`src/rtl/safe_lock_pkg.sv`:
```
// Shared types and constants for the safe lock controller and its dwell timer.
package safe_lock_pkg;

  localparam int unsigned CODE_W  = 16;
  localparam int unsigned DIGIT_W = 4;

  localparam logic [CODE_W-1:0] CODE_DEFAULT = 16'h1234;

  typedef enum logic [2:0] {
    LOCKED      = 3'd0,
    CHECK       = 3'd1,
    UNLOCKED    = 3'd2,
    LOCKOUT     = 3'd3,
    PROGRAM     = 3'd4,
    CHECK_CLEAR = 3'd5
  } state_t;

  // Timer must hold N-1 for the longer of the two dwell periods.
  function automatic int unsigned timer_width(input int unsigned a, input int unsigned b);
    return (a > b) ? $clog2(a) : $clog2(b);
  endfunction

endpackage

```
`src/rtl/dwell_timer.sv`:
```
// Loadable down-counter with a registered zero flag, shared by all timed states.
module dwell_timer #(
  parameter int unsigned W = 8
) (
  input  logic         clk,
  input  logic         rst_n,
  input  logic         load,
  input  logic [W-1:0] load_val,
  input  logic         dec,
  output logic         zero
);

  logic [W-1:0] cnt_q;
  logic [W-1:0] cnt_d;

  always_comb begin
    cnt_d = cnt_q;
    if (load) begin
      cnt_d = load_val;
    end else if (dec && (cnt_q != '0)) begin
      cnt_d = cnt_q - W'(1);
    end
  end

  always_ff @(posedge clk or negedge rst_n) begin
    if (!rst_n) begin
      cnt_q <= '0;
      zero  <= 1'b1;
    end else begin
      cnt_q <= cnt_d;
      zero  <= (cnt_d == '0);
    end
  end

endmodule

```
`src/rtl/safe_lock_fsm.sv`:
```
// Safe lock control FSM: code check, unlock dwell, failure counting and alarm lockout.
// Optional code programming from the unlocked state via SAFE_LOCK_PROGRAM_MODE_EN.
module safe_lock_fsm
  import safe_lock_pkg::*;
#(
  parameter logic [CODE_W-1:0] DEFAULT_CODE   = CODE_DEFAULT,
  parameter int unsigned       MAX_ATTEMPTS   = 3,
  parameter int unsigned       UNLOCK_CYCLES  = 50_000_000,
  parameter int unsigned       LOCKOUT_CYCLES = 250_000_000
) (
  input  logic              clk,
  input  logic              rst_n,
  input  logic [CODE_W-1:0] entered_code,
  input  logic              done,
  input  logic              lock_btn,
  input  logic              prog_btn,
  output logic              clear_entry,
  output logic              unlocked,
  output logic              alarm,
  output logic [3:0]        attempts_left
);

  localparam int unsigned CNT_W   = 4;
  localparam int unsigned TIMER_W = timer_width(UNLOCK_CYCLES, LOCKOUT_CYCLES);

  localparam logic [CNT_W-1:0]   MAX_CNT      = CNT_W'(MAX_ATTEMPTS);
  localparam logic [TIMER_W-1:0] UNLOCK_LOAD  = TIMER_W'(UNLOCK_CYCLES - 1);
  localparam logic [TIMER_W-1:0] LOCKOUT_LOAD = TIMER_W'(LOCKOUT_CYCLES - 1);

  state_t             state_q, state_d;
  logic [CNT_W-1:0]   fail_q, fail_d;
  logic [CODE_W-1:0]  stored_code_q;
  logic               tmr_load, tmr_dec, tmr_zero;
  logic [TIMER_W-1:0] tmr_load_val;
  logic               clear_entry_d, unlocked_d, alarm_d;
  logic [3:0]         attempts_left_d;

`ifdef SAFE_LOCK_PROGRAM_MODE_EN
  logic [CODE_W-1:0] stored_code_d;

  always_ff @(posedge clk or negedge rst_n) begin
    if (!rst_n) begin
      stored_code_q <= DEFAULT_CODE;
    end else begin
      stored_code_q <= stored_code_d;
    end
  end
`else
  logic unused_prog_btn;

  assign stored_code_q   = DEFAULT_CODE;
  assign unused_prog_btn = prog_btn;
`endif

  dwell_timer #(.W(TIMER_W)) u_timer (
    .clk      (clk),
    .rst_n    (rst_n),
    .load     (tmr_load),
    .load_val (tmr_load_val),
    .dec      (tmr_dec),
    .zero     (tmr_zero)
  );

  // Next state plus next-cycle Moore output decode.
  always_comb begin
    state_d      = state_q;
    fail_d       = fail_q;
    tmr_load     = 1'b0;
    tmr_load_val = '0;
    tmr_dec      = 1'b0;
`ifdef SAFE_LOCK_PROGRAM_MODE_EN
    stored_code_d = stored_code_q;
`endif
    case (state_q)
      LOCKED: begin
        if (done) state_d = CHECK;
      end
      CHECK: begin
        if (entered_code == stored_code_q) begin
          state_d      = UNLOCKED;
          fail_d       = '0;
          tmr_load     = 1'b1;
          tmr_load_val = UNLOCK_LOAD;
        end else if (CNT_W'(fail_q + CNT_W'(1)) == MAX_CNT) begin
          state_d      = LOCKOUT;
          fail_d       = MAX_CNT;
          tmr_load     = 1'b1;
          tmr_load_val = LOCKOUT_LOAD;
        end else begin
          state_d = LOCKED;
          fail_d  = CNT_W'(fail_q + CNT_W'(1));
        end
      end
      UNLOCKED: begin
        if (lock_btn || tmr_zero) begin
          state_d = LOCKED;
`ifdef SAFE_LOCK_PROGRAM_MODE_EN
        end else if (prog_btn) begin
          state_d = PROGRAM;
`endif
        end else begin
          tmr_dec = 1'b1;
        end
      end
      LOCKOUT: begin
        if (tmr_zero) begin
          state_d = LOCKED;
          fail_d  = '0;
        end else begin
          tmr_dec = 1'b1;
        end
      end
`ifdef SAFE_LOCK_PROGRAM_MODE_EN
      PROGRAM: begin
        if (lock_btn) begin
          state_d = LOCKED;
        end else if (done) begin
          stored_code_d = entered_code;
          state_d       = CHECK_CLEAR;
        end
      end
      CHECK_CLEAR: begin
        state_d = LOCKED;
      end
`endif
      default: begin
        state_d = LOCKED;
      end
    endcase

    clear_entry_d   = (state_d == CHECK) || (state_d == UNLOCKED) ||
                      (state_d == LOCKOUT) || (state_d == CHECK_CLEAR);
    unlocked_d      = (state_d == UNLOCKED) || (state_d == PROGRAM);
    alarm_d         = (state_d == LOCKOUT);
    attempts_left_d = MAX_CNT - fail_d;
  end

  always_ff @(posedge clk or negedge rst_n) begin
    if (!rst_n) begin
      state_q       <= LOCKED;
      fail_q        <= '0;
      clear_entry   <= 1'b0;
      unlocked      <= 1'b0;
      alarm         <= 1'b0;
      attempts_left <= MAX_CNT;
    end else begin
      state_q       <= state_d;
      fail_q        <= fail_d;
      clear_entry   <= clear_entry_d;
      unlocked      <= unlocked_d;
      alarm         <= alarm_d;
      attempts_left <= attempts_left_d;
    end
  end

endmodule

```
`config.mk`:
```
export PLATFORM = ihp-sg13g2
export DESIGN_NAME = safe_lock_fsm
export DESIGN_NICKNAME = d
export VERILOG_FILES = /design/src/rtl/safe_lock_pkg.sv /design/src/rtl/dwell_timer.sv /design/src/rtl/safe_lock_fsm.sv
export SDC_FILE = /design/constraint.sdc
export NUM_CORES = 1
export LEC_CHECK = 0
export BUFFER_PORTS_ARGS = -buffer_cell sg13g2_buf_2
export CORE_MARGIN = 20
export CORE_UTILIZATION = 50
export DETAILED_ROUTE_END_ITERATION = 8
export GPL_ROUTABILITY_DRIVEN = 0
export PLACE_DENSITY = 0.76
export RECOVER_POWER = 50
export SKIP_LAST_GASP = 1
export SLEW_MARGIN = 40
export SYNTH_ARGS = -nofsm -noshare
export SYNTH_HDL_FRONTEND = slang
export SYNTH_SLANG_ARGS = --single-unit
```
`constraint.sdc`:
```
create_clock -name clk -period 3.1 [get_ports clk]
set_input_delay 0.31 -clock clk [delete_from_list [all_inputs] [get_ports clk]]
set_output_delay 0.31 -clock clk [all_outputs]
set_load 0.005 [all_outputs]
```
`ihp-sg13g2_excerpts/config.mk`:
```
# Excerpt of ihp-sg13g2/config.mk
# A value set with ?= is a default, which the design's own settings replace.
export DONT_USE_CELLS += \
sg13g2_lgcp_1 \
sg13g2_sighold \
sg13g2_slgcp_1 \
sg13g2_dfrbp_2
export IO_PLACER_V ?= Metal2
export IO_PLACER_H ?= Metal3
export MIN_ROUTING_LAYER    ?= Metal2
export MAX_ROUTING_LAYER    ?= Metal5
```
`ihp-sg13g2_excerpts/tech.lef`:
```
# Excerpt of ihp-sg13g2/lef/sg13g2_tech.lef
LAYER Metal1
  TYPE ROUTING ;
  DIRECTION HORIZONTAL ;
  PITCH 0.42 ;
  WIDTH 0.16 ;
END Metal1
LAYER Metal2
  TYPE ROUTING ;
  DIRECTION VERTICAL ;
  PITCH 0.48 ;
  WIDTH 0.20 ;
END Metal2
LAYER Metal3
  TYPE ROUTING ;
  DIRECTION HORIZONTAL ;
  PITCH 0.42 ;
  WIDTH 0.20 ;
END Metal3
LAYER Metal4
  TYPE ROUTING ;
  DIRECTION VERTICAL ;
  PITCH 0.48 ;
  WIDTH 0.20 ;
END Metal4
LAYER Metal5
  TYPE ROUTING ;
  DIRECTION HORIZONTAL ;
  PITCH 0.42 ;
  WIDTH 0.20 ;
END Metal5
# Excerpt of ihp-sg13g2/lef/sg13g2_stdcell.lef
SITE CoreSite
  CLASS CORE ;
  SIZE 0.48 BY 3.78 ;
END CoreSite
```
`ihp-sg13g2_excerpts/setRC.tcl`:
```
# Excerpt of ihp-sg13g2/setRC.tcl
# Resistance in kohm and capacitance in pF, per um of wire. Final timing uses extracted values instead.
set_layer_rc -layer Metal2 -resistance 2.53519E-03 -capacitance 1.69121E-04
set_layer_rc -layer Metal3 -resistance 1.54329E-03 -capacitance 1.82832E-04
set_layer_rc -layer Metal4 -resistance 6.31424E-04 -capacitance 1.66454E-04
set_layer_rc -layer Metal5 -resistance 6.84051E-04 -capacitance 8.57431E-05
set_wire_rc -signal -resistance 2.07259E-03 -capacitance 1.73072E-04
set_wire_rc -clock -resistance 2.48603E-03 -capacitance 1.44812E-04
```
`ihp-sg13g2_excerpts/cells.lib`:
```
/* Excerpt of the cell library that the flow read, with its values unchanged. Cells: for some kinds
   of gate, the type with the most instances after synthesis of run 1. It also covers part of the
   worst setup path after layout of run 1. Some of that path's arcs have their delay table, in full.
   Everything else is left out. */
/* ihp-sg13g2/lib/sg13g2_stdcell_typ_1p20V_25C.lib */
library (sg13g2_stdcell_typ_1p20V_25C) {
  delay_model : table_lookup;
  capacitive_load_unit (1,pf);
  leakage_power_unit : "1pW";
  time_unit : "1ns";
  voltage_unit : "1V";
  input_threshold_pct_fall : 50;
  input_threshold_pct_rise : 50;
  nom_temperature : 25;
  nom_voltage : 1.2;
  output_threshold_pct_fall : 50;
  output_threshold_pct_rise : 50;
  slew_lower_threshold_pct_fall : 20;
  slew_lower_threshold_pct_rise : 20;
  slew_upper_threshold_pct_fall : 80;
  slew_upper_threshold_pct_rise : 80;
  operating_conditions (sg13g2_stdcell_typ_1p20V_25C) {
    process : 1;
    temperature : 25;
    voltage : 1.2;
  }
  lu_table_template (TIMING_DELAY_7x7ds1) {
    variable_1 : input_net_transition;
    variable_2 : total_output_net_capacitance;
  }
  cell (sg13g2_dfrbpq_1) {
    area : 48.9888;
    cell_leakage_power : 510.516;
    pin (Q) {
      direction : "output";
      function : "IQ";
    }
    pin (CLK) {
      direction : "input";
      capacitance : 0.00276968;
    }
    pin (D) {
      direction : "input";
      capacitance : 0.00141962;
    }
    pin (RESET_B) {
      direction : "input";
      capacitance : 0.00508666;
    }
    ff (IQ,IQN) {
      clear : "RESET_B'";
      clocked_on : "CLK";
      next_state : "D";
    }
  }
  cell (sg13g2_nand2_1) {
    area : 7.2576;
    cell_leakage_power : 81.2456;
    pin (Y) {
      direction : "output";
      function : "!(A*B)";
    }
    pin (A) {
      direction : "input";
      capacitance : 0.00288593;
    }
    pin (B) {
      direction : "input";
      capacitance : 0.00297812;
    }
  }
  cell (sg13g2_nor2_1) {
    area : 7.2576;
    cell_leakage_power : 82.9235;
    pin (Y) {
      direction : "output";
      function : "!(A+B)";
    }
    pin (A) {
      direction : "input";
      capacitance : 0.00304068;
    }
    pin (B) {
      direction : "input";
      capacitance : 0.00291906;
    }
  }
  cell (sg13g2_o21ai_1) {
    area : 9.072;
    cell_leakage_power : 126.64;
    pin (Y) {
      direction : "output";
      function : "!((A1+A2)*B1)";
    }
    pin (A1) {
      direction : "input";
      capacitance : 0.00337155;
    }
    pin (A2) {
      direction : "input";
      capacitance : 0.0033406;
    }
    pin (B1) {
      direction : "input";
      capacitance : 0.00320963;
    }
  }
  cell (sg13g2_or4_1) {
    area : 14.5152;
    pin (X) {
      direction : "output";
      function : "(A+B+C+D)";
      timing () {
        related_pin : "C";
        timing_sense : positive_unate;
        timing_type : combinational;
        cell_fall (TIMING_DELAY_7x7ds1) {
          index_1 ("0.0186, 0.0966, 0.174, 0.3294, 0.6408, 1.263, 2.5074");
          index_2 ("0.001, 0.0234, 0.039, 0.0648, 0.108, 0.18, 0.3");
          values ( \
            "0.166238, 0.252877, 0.294672, 0.356589, 0.454799, 0.615515, 0.882243", \
            "0.191865, 0.279143, 0.320768, 0.382448, 0.481033, 0.642073, 0.908289", \
            "0.213231, 0.301363, 0.343039, 0.405562, 0.50387, 0.664672, 0.931329", \
            "0.247228, 0.338341, 0.380683, 0.443769, 0.542969, 0.704174, 0.971078", \
            "0.297217, 0.393971, 0.437515, 0.501449, 0.600507, 0.762731, 1.03029", \
            "0.365647, 0.474943, 0.520786, 0.586176, 0.686071, 0.84759, 1.11574", \
            "0.463388, 0.592386, 0.643482, 0.712625, 0.816076, 0.978397, 1.24595" \
          );
        }
      }
    }
    pin (A) {
      direction : "input";
      capacitance : 0.00258785;
    }
    pin (B) {
      direction : "input";
      capacitance : 0.00249715;
    }
    pin (C) {
      direction : "input";
      capacitance : 0.00246439;
    }
    pin (D) {
      direction : "input";
      capacitance : 0.00238229;
    }
  }
  cell (sg13g2_xnor2_1) {
    area : 14.5152;
    pin (Y) {
      direction : "output";
      function : "!(A^B)";
      timing () {
        related_pin : "B";
        timing_sense : non_unate;
        timing_type : combinational;
        cell_rise (TIMING_DELAY_7x7ds1) {
          index_1 ("0.0186, 0.0966, 0.174, 0.3294, 0.6408, 1.263, 2.5074");
          index_2 ("0.001, 0.0234, 0.039, 0.0648, 0.108, 0.18, 0.3");
          values ( \
            "0.04714, 0.18021, 0.270233, 0.418857, 0.667403, 1.08137, 1.77114", \
            "0.0754391, 0.216223, 0.306536, 0.455278, 0.70431, 1.11826, 1.80917", \
            "0.0931871, 0.250497, 0.341779, 0.490536, 0.739384, 1.15429, 1.84316", \
            "0.117208, 0.310498, 0.410206, 0.56315, 0.812356, 1.22616, 1.91621", \
            "0.149833, 0.402467, 0.524303, 0.697577, 0.959387, 1.37655, 2.06584", \
            "0.191337, 0.52849, 0.685582, 0.903255, 1.20989, 1.66133, 2.36013", \
            "0.243792, 0.692733, 0.905899, 1.19166, 1.58563, 2.13011, 2.91259" \
          );
        }
      }
    }
    pin (A) {
      direction : "input";
      capacitance : 0.00562179;
    }
    pin (B) {
      direction : "input";
      capacitance : 0.00508831;
    }
  }
}
```
# Cells and area after synthesis of run 1, for the excerpt's cell types
[synth_cells_by_type]
columns = ["cell", "count", "area_um2"]
rows = [
  ["dfrbpq_1", 41, 2008.5],
  ["nand2_1", 23, 166.9],
  ["nor2_1", 15, 108.9],
  ["o21ai_1", 13, 117.9],
  ["or4_1", 8, 116.1],
  ["xnor2_1", 6, 87.1],
  ["other types (24)", 128, 1382.5],
  ["total", 234, 3988.0],
]

# Worst setup path after layout of run 1, arc by arc
# With extracted wires. A load is pins plus wire; the timer also models wire resistance, so a delay can differ from the table's value at that load.
[layout_path_start]
path_type = "reg-to-reg"
launch_clk_at_ns = 0.2282
[layout_path_arcs]
columns = ["cell", "arc", "edge_in_out", "wire_delay_in_ns", "in_slew_ns", "fanout", "output_load_pF", "arc_delay_ns", "out_arrival_ns"]
rows = [
  ["dfrbpq_1", "CLK to Q", "rise to fall", 0.0000, 0.0454, 6, 0.0300, 0.2366, 0.4648],
  ["nor4_2", "C to Y", "fall to rise", 0.0003, 0.0974, 6, 0.0324, 0.3050, 0.7701],
  ["nand4_1", "C to Y", "rise to fall", 0.0010, 0.3204, 2, 0.0088, 0.2205, 0.9916],
  ["o21ai_1", "A2 to Y", "fall to rise", 0.0001, 0.1520, 3, 0.0162, 0.2208, 1.2125],
  ["xnor2_1", "B to Y", "rise to rise", 0.0002, 0.1992, 2, 0.0106, 0.1671, 1.3798],
  ["nand4_1", "D to Y", "rise to fall", 0.0001, 0.1370, 1, 0.0108, 0.1984, 1.5782],
  ["or4_1", "D to X", "fall to fall", 0.0002, 0.1622, 1, 0.0088, 0.2174, 1.7958],
  ["or4_1", "C to X", "fall to fall", 0.0001, 0.0599, 1, 0.0017, 0.1824, 1.9783],
]
[layout_capture]
arrival_ns = 1.9783
required_ns = 3.2183
setup_slack_ns = 1.2400

==> flow_summary.ini, run 1 <==
[clock_tree]
cts_resized = 0
cts_tree = done
ctsHoldBuffers = 0
cts_setup_buffers = 0
clk_pin_slew_ns = 0.05
clk_path_buf_depth = 2
numCtsBuffers = 9
insertion_delay_ns = 0.23
numClockSinks = 41
root_buffer = buf_4
htree_levels = 3

[sta]
drv_fanout = 0
finalCritPeriodShare_pct = 60.0
slew_violations = 0
hold_viol_final = 0
period_minus_slack_ns = 1.86
tns_ns = 0
fmax_mhz = 538
skew_ns = 0.00703
tightestPinTransition_ns = 0.411
rsz0062_at_grt = no
worst_slack_ns = 1.24
setup_violations = 0
maxSlewHeadroom_pct = 83.6

[grt]
grt_pass1_vias = 1846
antenna_found_initial = 0
grt_usage_pct = 6.35
overflow = 0
grt_pass1_wl_um = 11500
grt_max_degree = 9

[die]
initial_core_util_pct = 54.0
die_w_um = 129
fp.coreArea_um2 = 7380
ios = 28
dieArea_um2 = 16700
die_y_um = 129
tapCellCount = 0
row_count = 22

[route]
wl_metal2_um = 3880
drt-total-wl_um = 7040
drt_iter0_drc = 82
wl_per_cell_um = 25.0
first_pass_iters = 4
vias_per_cell = 6.52
num_vias = 1839
wl_metal3_um = 2980
drcViolationCount = 0
route.metal4.wl_um = 180
final_antenna_net_count = 0

[layout]
final_cells = 282
layout_common_cells = 41 x dfrbpq_1, 23 x nand2_1, 22 x buf_2
final_nets = 298
drive_gt1_share_pct = 14.5
final_common_cell = dfrbpq_1
diodes = 0
area_delta_synth_final_pct = 11.0
post-route-util_pct = 60.0

[placement]
placed_cells = 266
port-buffer-count = 26
pre_cts_ws_ns = 1.24
post-dp-hpwl_um = 5570

[synthesis]
synth_area_leaders = dfrbpq_1 50%, nor4_2 4.4%, nand2_1 4.2%
synth_top_area_share_pct = 50.4
ys_ff_latch = 41
syn_nets = 255
syn_inst = 234
avgSynthCellArea_um2 = 17.0
syn-cell-area_um2 = 3990
synth-seq-area-share_pct = 50.4
synth.distinct_cells = 30
synth_top_area_cell = dfrbpq_1
synth_warnings = 1

[power_and_ir_drop]
power.density_nw_per_um2 = 344
ir_drop_mv = 2.64
p_leak_nw = 205

[outcome]
status = finished clean

[critical_path]
required_ns = 3.22
crit_slowest_cell = nor4_2
cp-start-kind = flip-flop
cp_top_family = simple AND/OR/NAND/NOR gates
worstPathMaxFanout = 6
worstSetupPathType = reg -> reg
crit_chain = nor4_2 > nand4_1 > o21ai_1 > xnor2_1 > nand4_1 > or4_1 > or4_1
max_stage_delay_ns = 0.30
worstPathArrival_ns = 1.98
end_kind = flip-flop
cp.buffers_inverters = 0

[worst_hold_path]
hold_path.class = in -> reg

[run]
maxCapViolations = 0
## logic make-up (layout without fill, tap and decap cells)
group / Yosys count / count (layout) / share of synthesized area (%)
muxes: 2 / 2 / 0.910
DFF: 41 / 41 / 50.4
AOI/OAI and AO/OA: 28 / 28 / 7.23
xor gates and xnor gates: 11 / 11 / 4.00
buffers and inverters: 14 / 62 / 2.09
and+or+nand+nor: 138 / 138 / 35.4
## metal layers
| layer | GRT usage (%) | share of wire (%) | vias up |
|---|---|---|---|
| Metal1 | - | - | 972 |
| Metal2 | 16.5 | 55 | 835 |
| Metal3 | 9.72 | 42 | 32 |
| Metal4 | 0 | 2.6 | 0 |
| Metal5 | 0 | 0 | - |
## power by group
group          internal [mW]  total (mW)  switching [mW]
clock network          0.113       0.235           0.121
registers              0.913        1.01          0.0938
logic                  0.130       0.281           0.150
## cell type report
class	instances	area, um^2
Sequential cell	41	2010
Timing Repair Buffer	35	294
Inverter	11	59.9
Fill cell	393	2960
Clock buffer	9	131
Clock inverter	7	38.1
Multi-Input combinational cell	179	1900
## worst reg2reg max path: stages (launching register included)
cell      delay (ns)
dfrbpq_1        0.24
nor4_2          0.31
nand4_1         0.22
o21ai_1         0.22
xnor2_1         0.17
nand4_1         0.20
or4_1           0.22
or4_1           0.18
## through the flow
step	instance area (um^2)	power (mW)	hold slack, ns
floorplan	3990	1.19	0.291
global placement	4270	1.29	0.306
detailed placement	4270	1.30	0.319
CTS	4430	1.54	0.271
global route	4430	1.61	0.264
finish	4430	1.52	0.280
## final timing paths
path	startpoint	endpoint	slack, ns	cells past startpoint
max in group asynchronous	rst_n	fail_q[3]	2.29	3
setup / recovery	u_timer.cnt_q[16]	u_timer.zero	1.24	7
hold / removal	done	clear_entry	0.28	2
setup reg to reg	u_timer.cnt_q[16]	u_timer.zero	1.24	7
min in group asynchronous	rst_n	u_timer.cnt_q[1]	0.33	1
hold reg to reg	u_timer.zero	alarm	0.34	2
## cells in the mapped netlist, drive strengths merged
| cell type | n |
|---|---|
| o21ai | 13 |
| or4 | 8 |
| a221oi | 1 |
| nor3 | 13 |
| or2 | 9 |
| xnor2 | 6 |
| inv | 11 |
| and4 | 2 |
| a22oi | 2 |
| nand2 | 23 |
| nand3b | 4 |
| buf | 3 |
| and3 | 1 |
| and2 | 5 |
| dfrbpq | 41 |
| a21o | 7 |
| or3 | 3 |
| nand4 | 13 |
| nor2b | 7 |
| a21oi | 5 |
| nor2 | 16 |
| mux2 | 2 |
| nand3 | 14 |
| nor4 | 14 |
| nand2b | 6 |
| xor2 | 5 |
## registers in the layout (all words and copies together) (netlist names)
| name | cells |
|---|---|
| state_q | 2 |
| u_timer.zero | 1 |
| fail_q | 4 |
| unlocked | 1 |
| u_timer.cnt_q | 28 |
| attempts_left | 3 |
| clear_entry | 1 |
| alarm | 1 |
(Power assumes the default switching activity.)
==> run 2, diff against run 1 <==
--- a/config.mk
+++ b/config.mk
@@ -5,6 +5,7 @@
 export SDC_FILE = /design/constraint.sdc
 export NUM_CORES = 1
 export LEC_CHECK = 0
+export ABC_AREA = 1
 export BUFFER_PORTS_ARGS = -buffer_cell sg13g2_buf_2
 export CORE_MARGIN = 20
 export CORE_UTILIZATION = 50
==> constraint.sdc (replaced) <==
create_clock -name clk -period 1.9 [get_ports clk]
set_input_delay 0.19 -clock clk [delete_from_list [all_inputs] [get_ports clk]]
set_output_delay 0.19 -clock clk [all_outputs]
set_load 0.005 [all_outputs]
==> run 2 against run 1 <==
Compared with the run above: sequential share of layout area shrank 2.6 points; global-route usage shrank 0.67 points; total power grew 0.52%; clock-buffer cell count is the same; design area grew 6.4%; non-clock buffer count grew 17; hold slack lost 0.12 ns; critical path depth grew 10; via count grew 5.6%; clock power grew 65%; register-to-register slack lost 1.1 ns; critical path type unchanged.
==> flow_summary.ini, run 2 <==
[clock_tree]
root_buffer = buf_4
htree_levels = 3
numCtsBuffers = 9
insertion_delay_ns = 0.23
clk_path_buf_depth = 2
cts_tree = done
ctsHoldBuffers = 0
clk_pin_slew_ns = 0.05
numClockSinks = 41

[route]
wl_per_cell_um = 18.5
drt_iter0_drc = 86
drcViolationCount = 0
route.metal4.wl_um = 142
vias_per_cell = 5.31
final_antenna_net_count = 0
drt-total-wl_um = 6780
first_pass_iters = 4
wl_metal3_um = 2930
num_vias = 1942
wl_metal2_um = 3710

[placement]
post-dp-hpwl_um = 5470
pre_cts_ws_ns = 0.0217
port-buffer-count = 26
placed_cells = 339

[die]
die_y_um = 130
ios = 28
initial_core_util_pct = 52.3
tapCellCount = 0
fp.coreArea_um2 = 7800
dieArea_um2 = 17000
row_count = 23
die_w_um = 130

[sta]
drv_fanout = 0
setup_violations = 0
slew_violations = 0
maxSlewHeadroom_pct = 83.9
whs_ns = 0.155
fmax_mhz = 577
tightestPinTransition_ns = 0.403
finalCritPeriodShare_pct = 91.2
period_minus_slack_ns = 1.73
worst_slack_ns = 0.167
hold_viol_final = 0
skew_ns = 0.00802

[critical_path]
worstPathMaxFanout = 5
worstPathArrival_ns = 1.84
required_ns = 2.01
end_kind = flip-flop
regToRegSetupSlack_ns = 0.17
worstSetupPathType = reg -> reg
cp-start-kind = flip-flop

[synthesis]
synth_top_area_share_pct = 49.2
synth_warnings = 1
synth.distinct_cells = 27
syn_nets = 322
ys_ff_latch = 41
avgSynthCellArea_um2 = 13.6
synth-seq-area-share_pct = 49.2
synthFlopType = dfrbpq_1
synth_area_leaders = dfrbpq_1 49%, nand2_1 12%, nor2_1 10%
syn_inst = 301
synth_top_area_cell = dfrbpq_1
synth_common_cells = 66 x nand2_1, 56 x nor2_1, 46 x inv_1
synth.most_common_cell = nand2_1
syn-cell-area_um2 = 4080

[layout]
largest_reg_flops = 28
post-route-util_pct = 60.4
layout_common_cells = 62 x nand2_1, 53 x inv_1, 45 x nor2_1
largestRegisters = u_timer.cnt_q: 28 flops, fail_q: 4 flops, attempts_left: 3 flops
drive_gt1_share_pct = 19.7
diodes = 0
regMostFlops = u_timer.cnt_q
final_cells = 366
final_common_cell = nand2_1
area_delta_synth_final_pct = 15.5
nFillCells = 423
final_nets = 382

[power_and_ir_drop]
p_leak_nw = 217
ir_drop_mv = 3.21
power.density_nw_per_um2 = 325

[worst_hold_path]
hold_path.class = in -> reg

[outcome]
status = finished clean

[grt]
overflow = 0
grtUsagemetal3_pct = 8.77
grt_pass1_vias = 1954
grt_pass1_wl_um = 11000
grt_max_degree = 9
antenna_found_initial = 0
grt_usage_pct = 5.68
top_usage_layer = Metal2
use_metal2_pct = 14.7
use_metal4_pct = 0

[run]
maxCapViolations = 0
## run 2: cell types whose count changed in the layout (fill, tap and decap cells not counted), sizes merged, moves of 6 or more
cell	change
or2	-9
buf	+17
nor4	-10
or4	-8
nor2	+42
nand3	+8
nand2	+50
nand4	-6
inv	+38
a21o	-6
nor3	-6
## run 2: critical path, cell delays in order (launching register included)
cell	delay, ns
dfrbpq_1	0.23
nor2_2	0.06
nand2_2	0.04
nor2_1	0.04
nand2_2	0.04
nor3_2	0.04
nor3_2	0.14
nand4_1	0.13
buf_2	0.11
nor3_2	0.17
buf_1	0.12
nand4_1	0.15
buf_1	0.13
nand3_1	0.05
nor2_2	0.04
nand2_1	0.04
nor2_1	0.03
nand2_1	0.03
## run 2: path summary, 6_finish.rpt
path	startpoint	endpoint	cells after the start
setup / recovery	u_timer.cnt_q[18]	u_timer.zero	17
hold / removal	done	clear_entry	3
setup reg to reg	u_timer.cnt_q[18]	u_timer.zero	17
hold reg to reg	u_timer.cnt_q[15]	u_timer.cnt_q[15]	2
max in group asynchronous	rst_n	u_timer.cnt_q[13]	3
min in group asynchronous	rst_n	attempts_left[3]	1
## run 2: logic make-up after synthesis
logic type | count (synthesis) | share of synthesized area [%]
xor+xnor | 2 | 0.712
compound gates | 18 | 4.36
simple gates | 188 | 38.2
buf+inv | 52 | 7.47
flops | 41 | 49.2
## run 2: timing repair
action | 4_1_cts | 5_1_grt
setup buffers | 0 | 11
setup endpoints to repair | 0 | 2
gates resized for setup | 0 | 20
## run 2: cell type report
type / instances / area (um^2) / share of cell area, %
sequential: 41 / 2010 / 42.7
timing repair buffer: 52 / 421 / 8.93
inverter: 49 / 276 / 5.85
multi-input combinational: 208 / 1830 / 38.9
clock buffer: 9 / 131 / 2.77
clock inverter: 7 / 38.1 / 0.809
## run 2: stage by stage
stage	power (mW)	TNS [ns]	cell area [um^2]
final	1.53	0	4710
after global routing	1.58	-0.0127	4710
after CTS	1.54	0	4560
after detailed placement	1.16	0	4390
after global placement	1.16	0	4390
after floorplan	1.13	0	4080
## run 2: layer usage
metal / vias up / part of all wire, %
Metal1: 1092 / -
Metal2: 822 / 55
Metal3: 26 / 43
Metal4: 2 / 2.1
Metal5: - / 0.044
## run 2: power breakdown
group / internal [mW] / total [mW] / switching [mW]
Combinational: 0.0125 / 0.0273 / 0.0148
Clock: 0.185 / 0.388 / 0.203
Sequential: 1.12 / 1.12 / 0
Total: 1.31 / 1.53 / 0.217
==> run 3, diff against run 2 <==
--- a/config.mk
+++ b/config.mk
@@ -7,11 +7,13 @@
 export LEC_CHECK = 0
 export ABC_AREA = 1
 export BUFFER_PORTS_ARGS = -buffer_cell sg13g2_buf_2
+export CELL_PAD_IN_SITES_DETAIL_PLACEMENT = 1
+export CELL_PAD_IN_SITES_GLOBAL_PLACEMENT = 2
 export CORE_MARGIN = 20
-export CORE_UTILIZATION = 50
+export CORE_UTILIZATION = 36
 export DETAILED_ROUTE_END_ITERATION = 8
 export GPL_ROUTABILITY_DRIVEN = 0
-export PLACE_DENSITY = 0.76
+export PLACE_DENSITY = 0.84
 export RECOVER_POWER = 50
 export SKIP_LAST_GASP = 1
 export SLEW_MARGIN = 40
==> constraint.sdc (replaced) <==
create_clock -name clk -period 1.9 [get_ports clk]
set_input_delay 0.38 -clock clk [delete_from_list [all_inputs] [get_ports clk]]
set_output_delay 0.38 -clock clk [all_outputs]
set_load 0.005 [all_outputs]
==> run 3 against run 2 <==
Compared with the run above: via count is 7.5% higher; sequential share of layout area is 3.2 points lower; hold slack better by 0.18 ns; die area is 26% higher; total power is 0.70% higher; critical path type unchanged; largest cell class unchanged; highest routed layer is now Metal4.
==> flow_summary.ini, run 3 (synthesis gave the netlist of run 2 again) <==
[sta]
tns_ns = 0
rsz0062_at_grt = yes
hold_viol_final = 0
whs_ns = 0.331
fmax_mhz = 562
drv_fanout = 0
finalCritPeriodShare_pct = 93.7
setup_violations = 0
skew_ns = 0.00605
period_minus_slack_ns = 1.78
tightestPinTransition_ns = 0.375
slew_violations = 0
maxSlewHeadroom_pct = 85.0

[grt]
overflow = 0
grt_usage_pct = 5.47
grt_pass1_wl_um = 13200
grt_max_degree = 9
antenna_found_initial = 0
grt_pass1_vias = 2228

[route]
num_vias = 2088
drcViolationCount = 0
first_pass_iters = 4
wl_per_cell_um = 20.5
vias_per_cell = 5.06
drt-total-wl_um = 8450
drt_iter0_drc = 71
final_antenna_net_count = 0

[layout]
largestRegisters = u_timer.cnt_q: 28 flops, fail_q: 4 flops, attempts_left: 3 flops
area_delta_synth_final_pct = 25.9
diodes = 0
drive_gt1_share_pct = 22.8
final_nets = 429
largest_reg_flops = 28
final_common_cell = buf_1
regMostFlops = u_timer.cnt_q
ff_latch_area_um2 = 2030
nFillCells = 841
design_area_um2 = 5130
layout_common_cells = 76 x buf_1, 58 x nand2_1, 53 x inv_1
multi_input_area_um2 = 1880

[clock_tree]
clk_pin_slew_ns = 0.04
htree_levels = 3
numClockSinks = 41
numCtsBuffers = 9
clk_path_buf_depth = 2
ctsHoldBuffers = 0
cts_tree = done
root_buffer = buf_4
insertion_delay_ns = 0.23

[outcome]
status = finished clean

[critical_path]
worstPathMaxFanout = 5
worstSetupPathType = reg -> reg
worstPathArrival_ns = 1.90
required_ns = 2.02
regToRegStartpoint = u_timer.cnt_q[10]
startpoint = u_timer.cnt_q[10]
cp-start-kind = flip-flop
end_kind = flip-flop
rr_worst_depth = 16

[worst_hold_path]
hold_depth = 2
hold_start = u_timer.cnt_q[16]
hold_path.class = reg -> reg

[die]
dieArea_um2 = 21400
row_count = 27
ios = 28
die_w_um = 146
die_y_um = 146
tapCellCount = 0
fp.coreArea_um2 = 10800
initial_core_util_pct = 37.7

[run]
maxCapViolations = 0

[placement]
dpl_cell_area_um2 = 4690
port-buffer-count = 26
post-dp-hpwl_um = 6700

[power_and_ir_drop]
p_leak_nw = 331
power.density_nw_per_um2 = 300
ir_drop_mv = 4.60
run 3: cell count changes in the layout (fill, tap and decap cells not counted), sizes merged:
| cell | change |
|---|---|
| buf | +47 |
run 3: path summary, 6_finish.rpt:
path / to / slack (ns)
worst max-delay path: u_timer.zero / 0.12
worst min-delay path: u_timer.cnt_q[16] / 0.33
worst max register to register: u_timer.zero / 0.12
worst min register to register: u_timer.cnt_q[16] / 0.33
max in group asynchronous: u_timer.cnt_q[0] / 0.92
min in group asynchronous: u_timer.cnt_q[16] / 0.46
run 3: power by group:
group          total [mW]  internal (mW)  switching (mW)
sequential           1.12           1.12               0
clock               0.395          0.185           0.210
combinational      0.0289         0.0128          0.0161
run 3: critical path, stage by stage (launching register included):
cell and delay [ns]:
dfrbpq_2 0.20, inv_1 0.04, nand2b_1 0.06, nor2_2 0.05, nand2_2 0.05, nor3_2 0.05, nor3_2 0.17, nand4_1 0.23
nor3_2 0.15, buf_8 0.11, nand2_2 0.06, nand2_2 0.05, nand2b_2 0.05, nor2_1 0.07, nand3_1 0.14, nor3_2 0.13
nand2_2 0.06
run 3: metal layers:
layer   GRT usage [%]  vias up  routed length [um]
Metal1              -     1186                   -
Metal2           14.0      890                4830
Metal3           8.57       12                3580
Metal4              0        0                  35
Metal5              0        -                   0
run 3: per-stage QoR:
| step | setup WS (ns) | instances | power (mW) | utilization (%) |
|---|---|---|---|---|
| 6_report | 0.119 | 413 | 1.54 | 47.4 |
| 5_1_grt | -0.0447 | 413 | 1.59 | 47.4 |
| 4_1_cts | 0.00784 | 393 | 1.55 | 44.9 |
| 3_5_place_dp | -0.0715 | 377 | 1.16 | 43.3 |
| 3_3_place_gp | -0.0600 | 377 | 1.16 | 43.3 |
| 2_1_floorplan | 0.230 | 301 | 1.13 | - |
run 3: final cells by class:
class / count / share of cell area (%)
repair buffers: 99 / 15.1
flip-flops and latches: 41 / 39.6
multi-input cells: 208 / 36.7
clock buffers: 9 / 2.54
clock inverters: 7 / 0.742
inverters: 49 / 5.37
run 3: timing repair:
| action | CTS | global route |
|---|---|---|
| resized for setup | 0 | 44 |
| setup endpoints to repair | 0 | 1 |
| setup buffers | 0 | 20 |
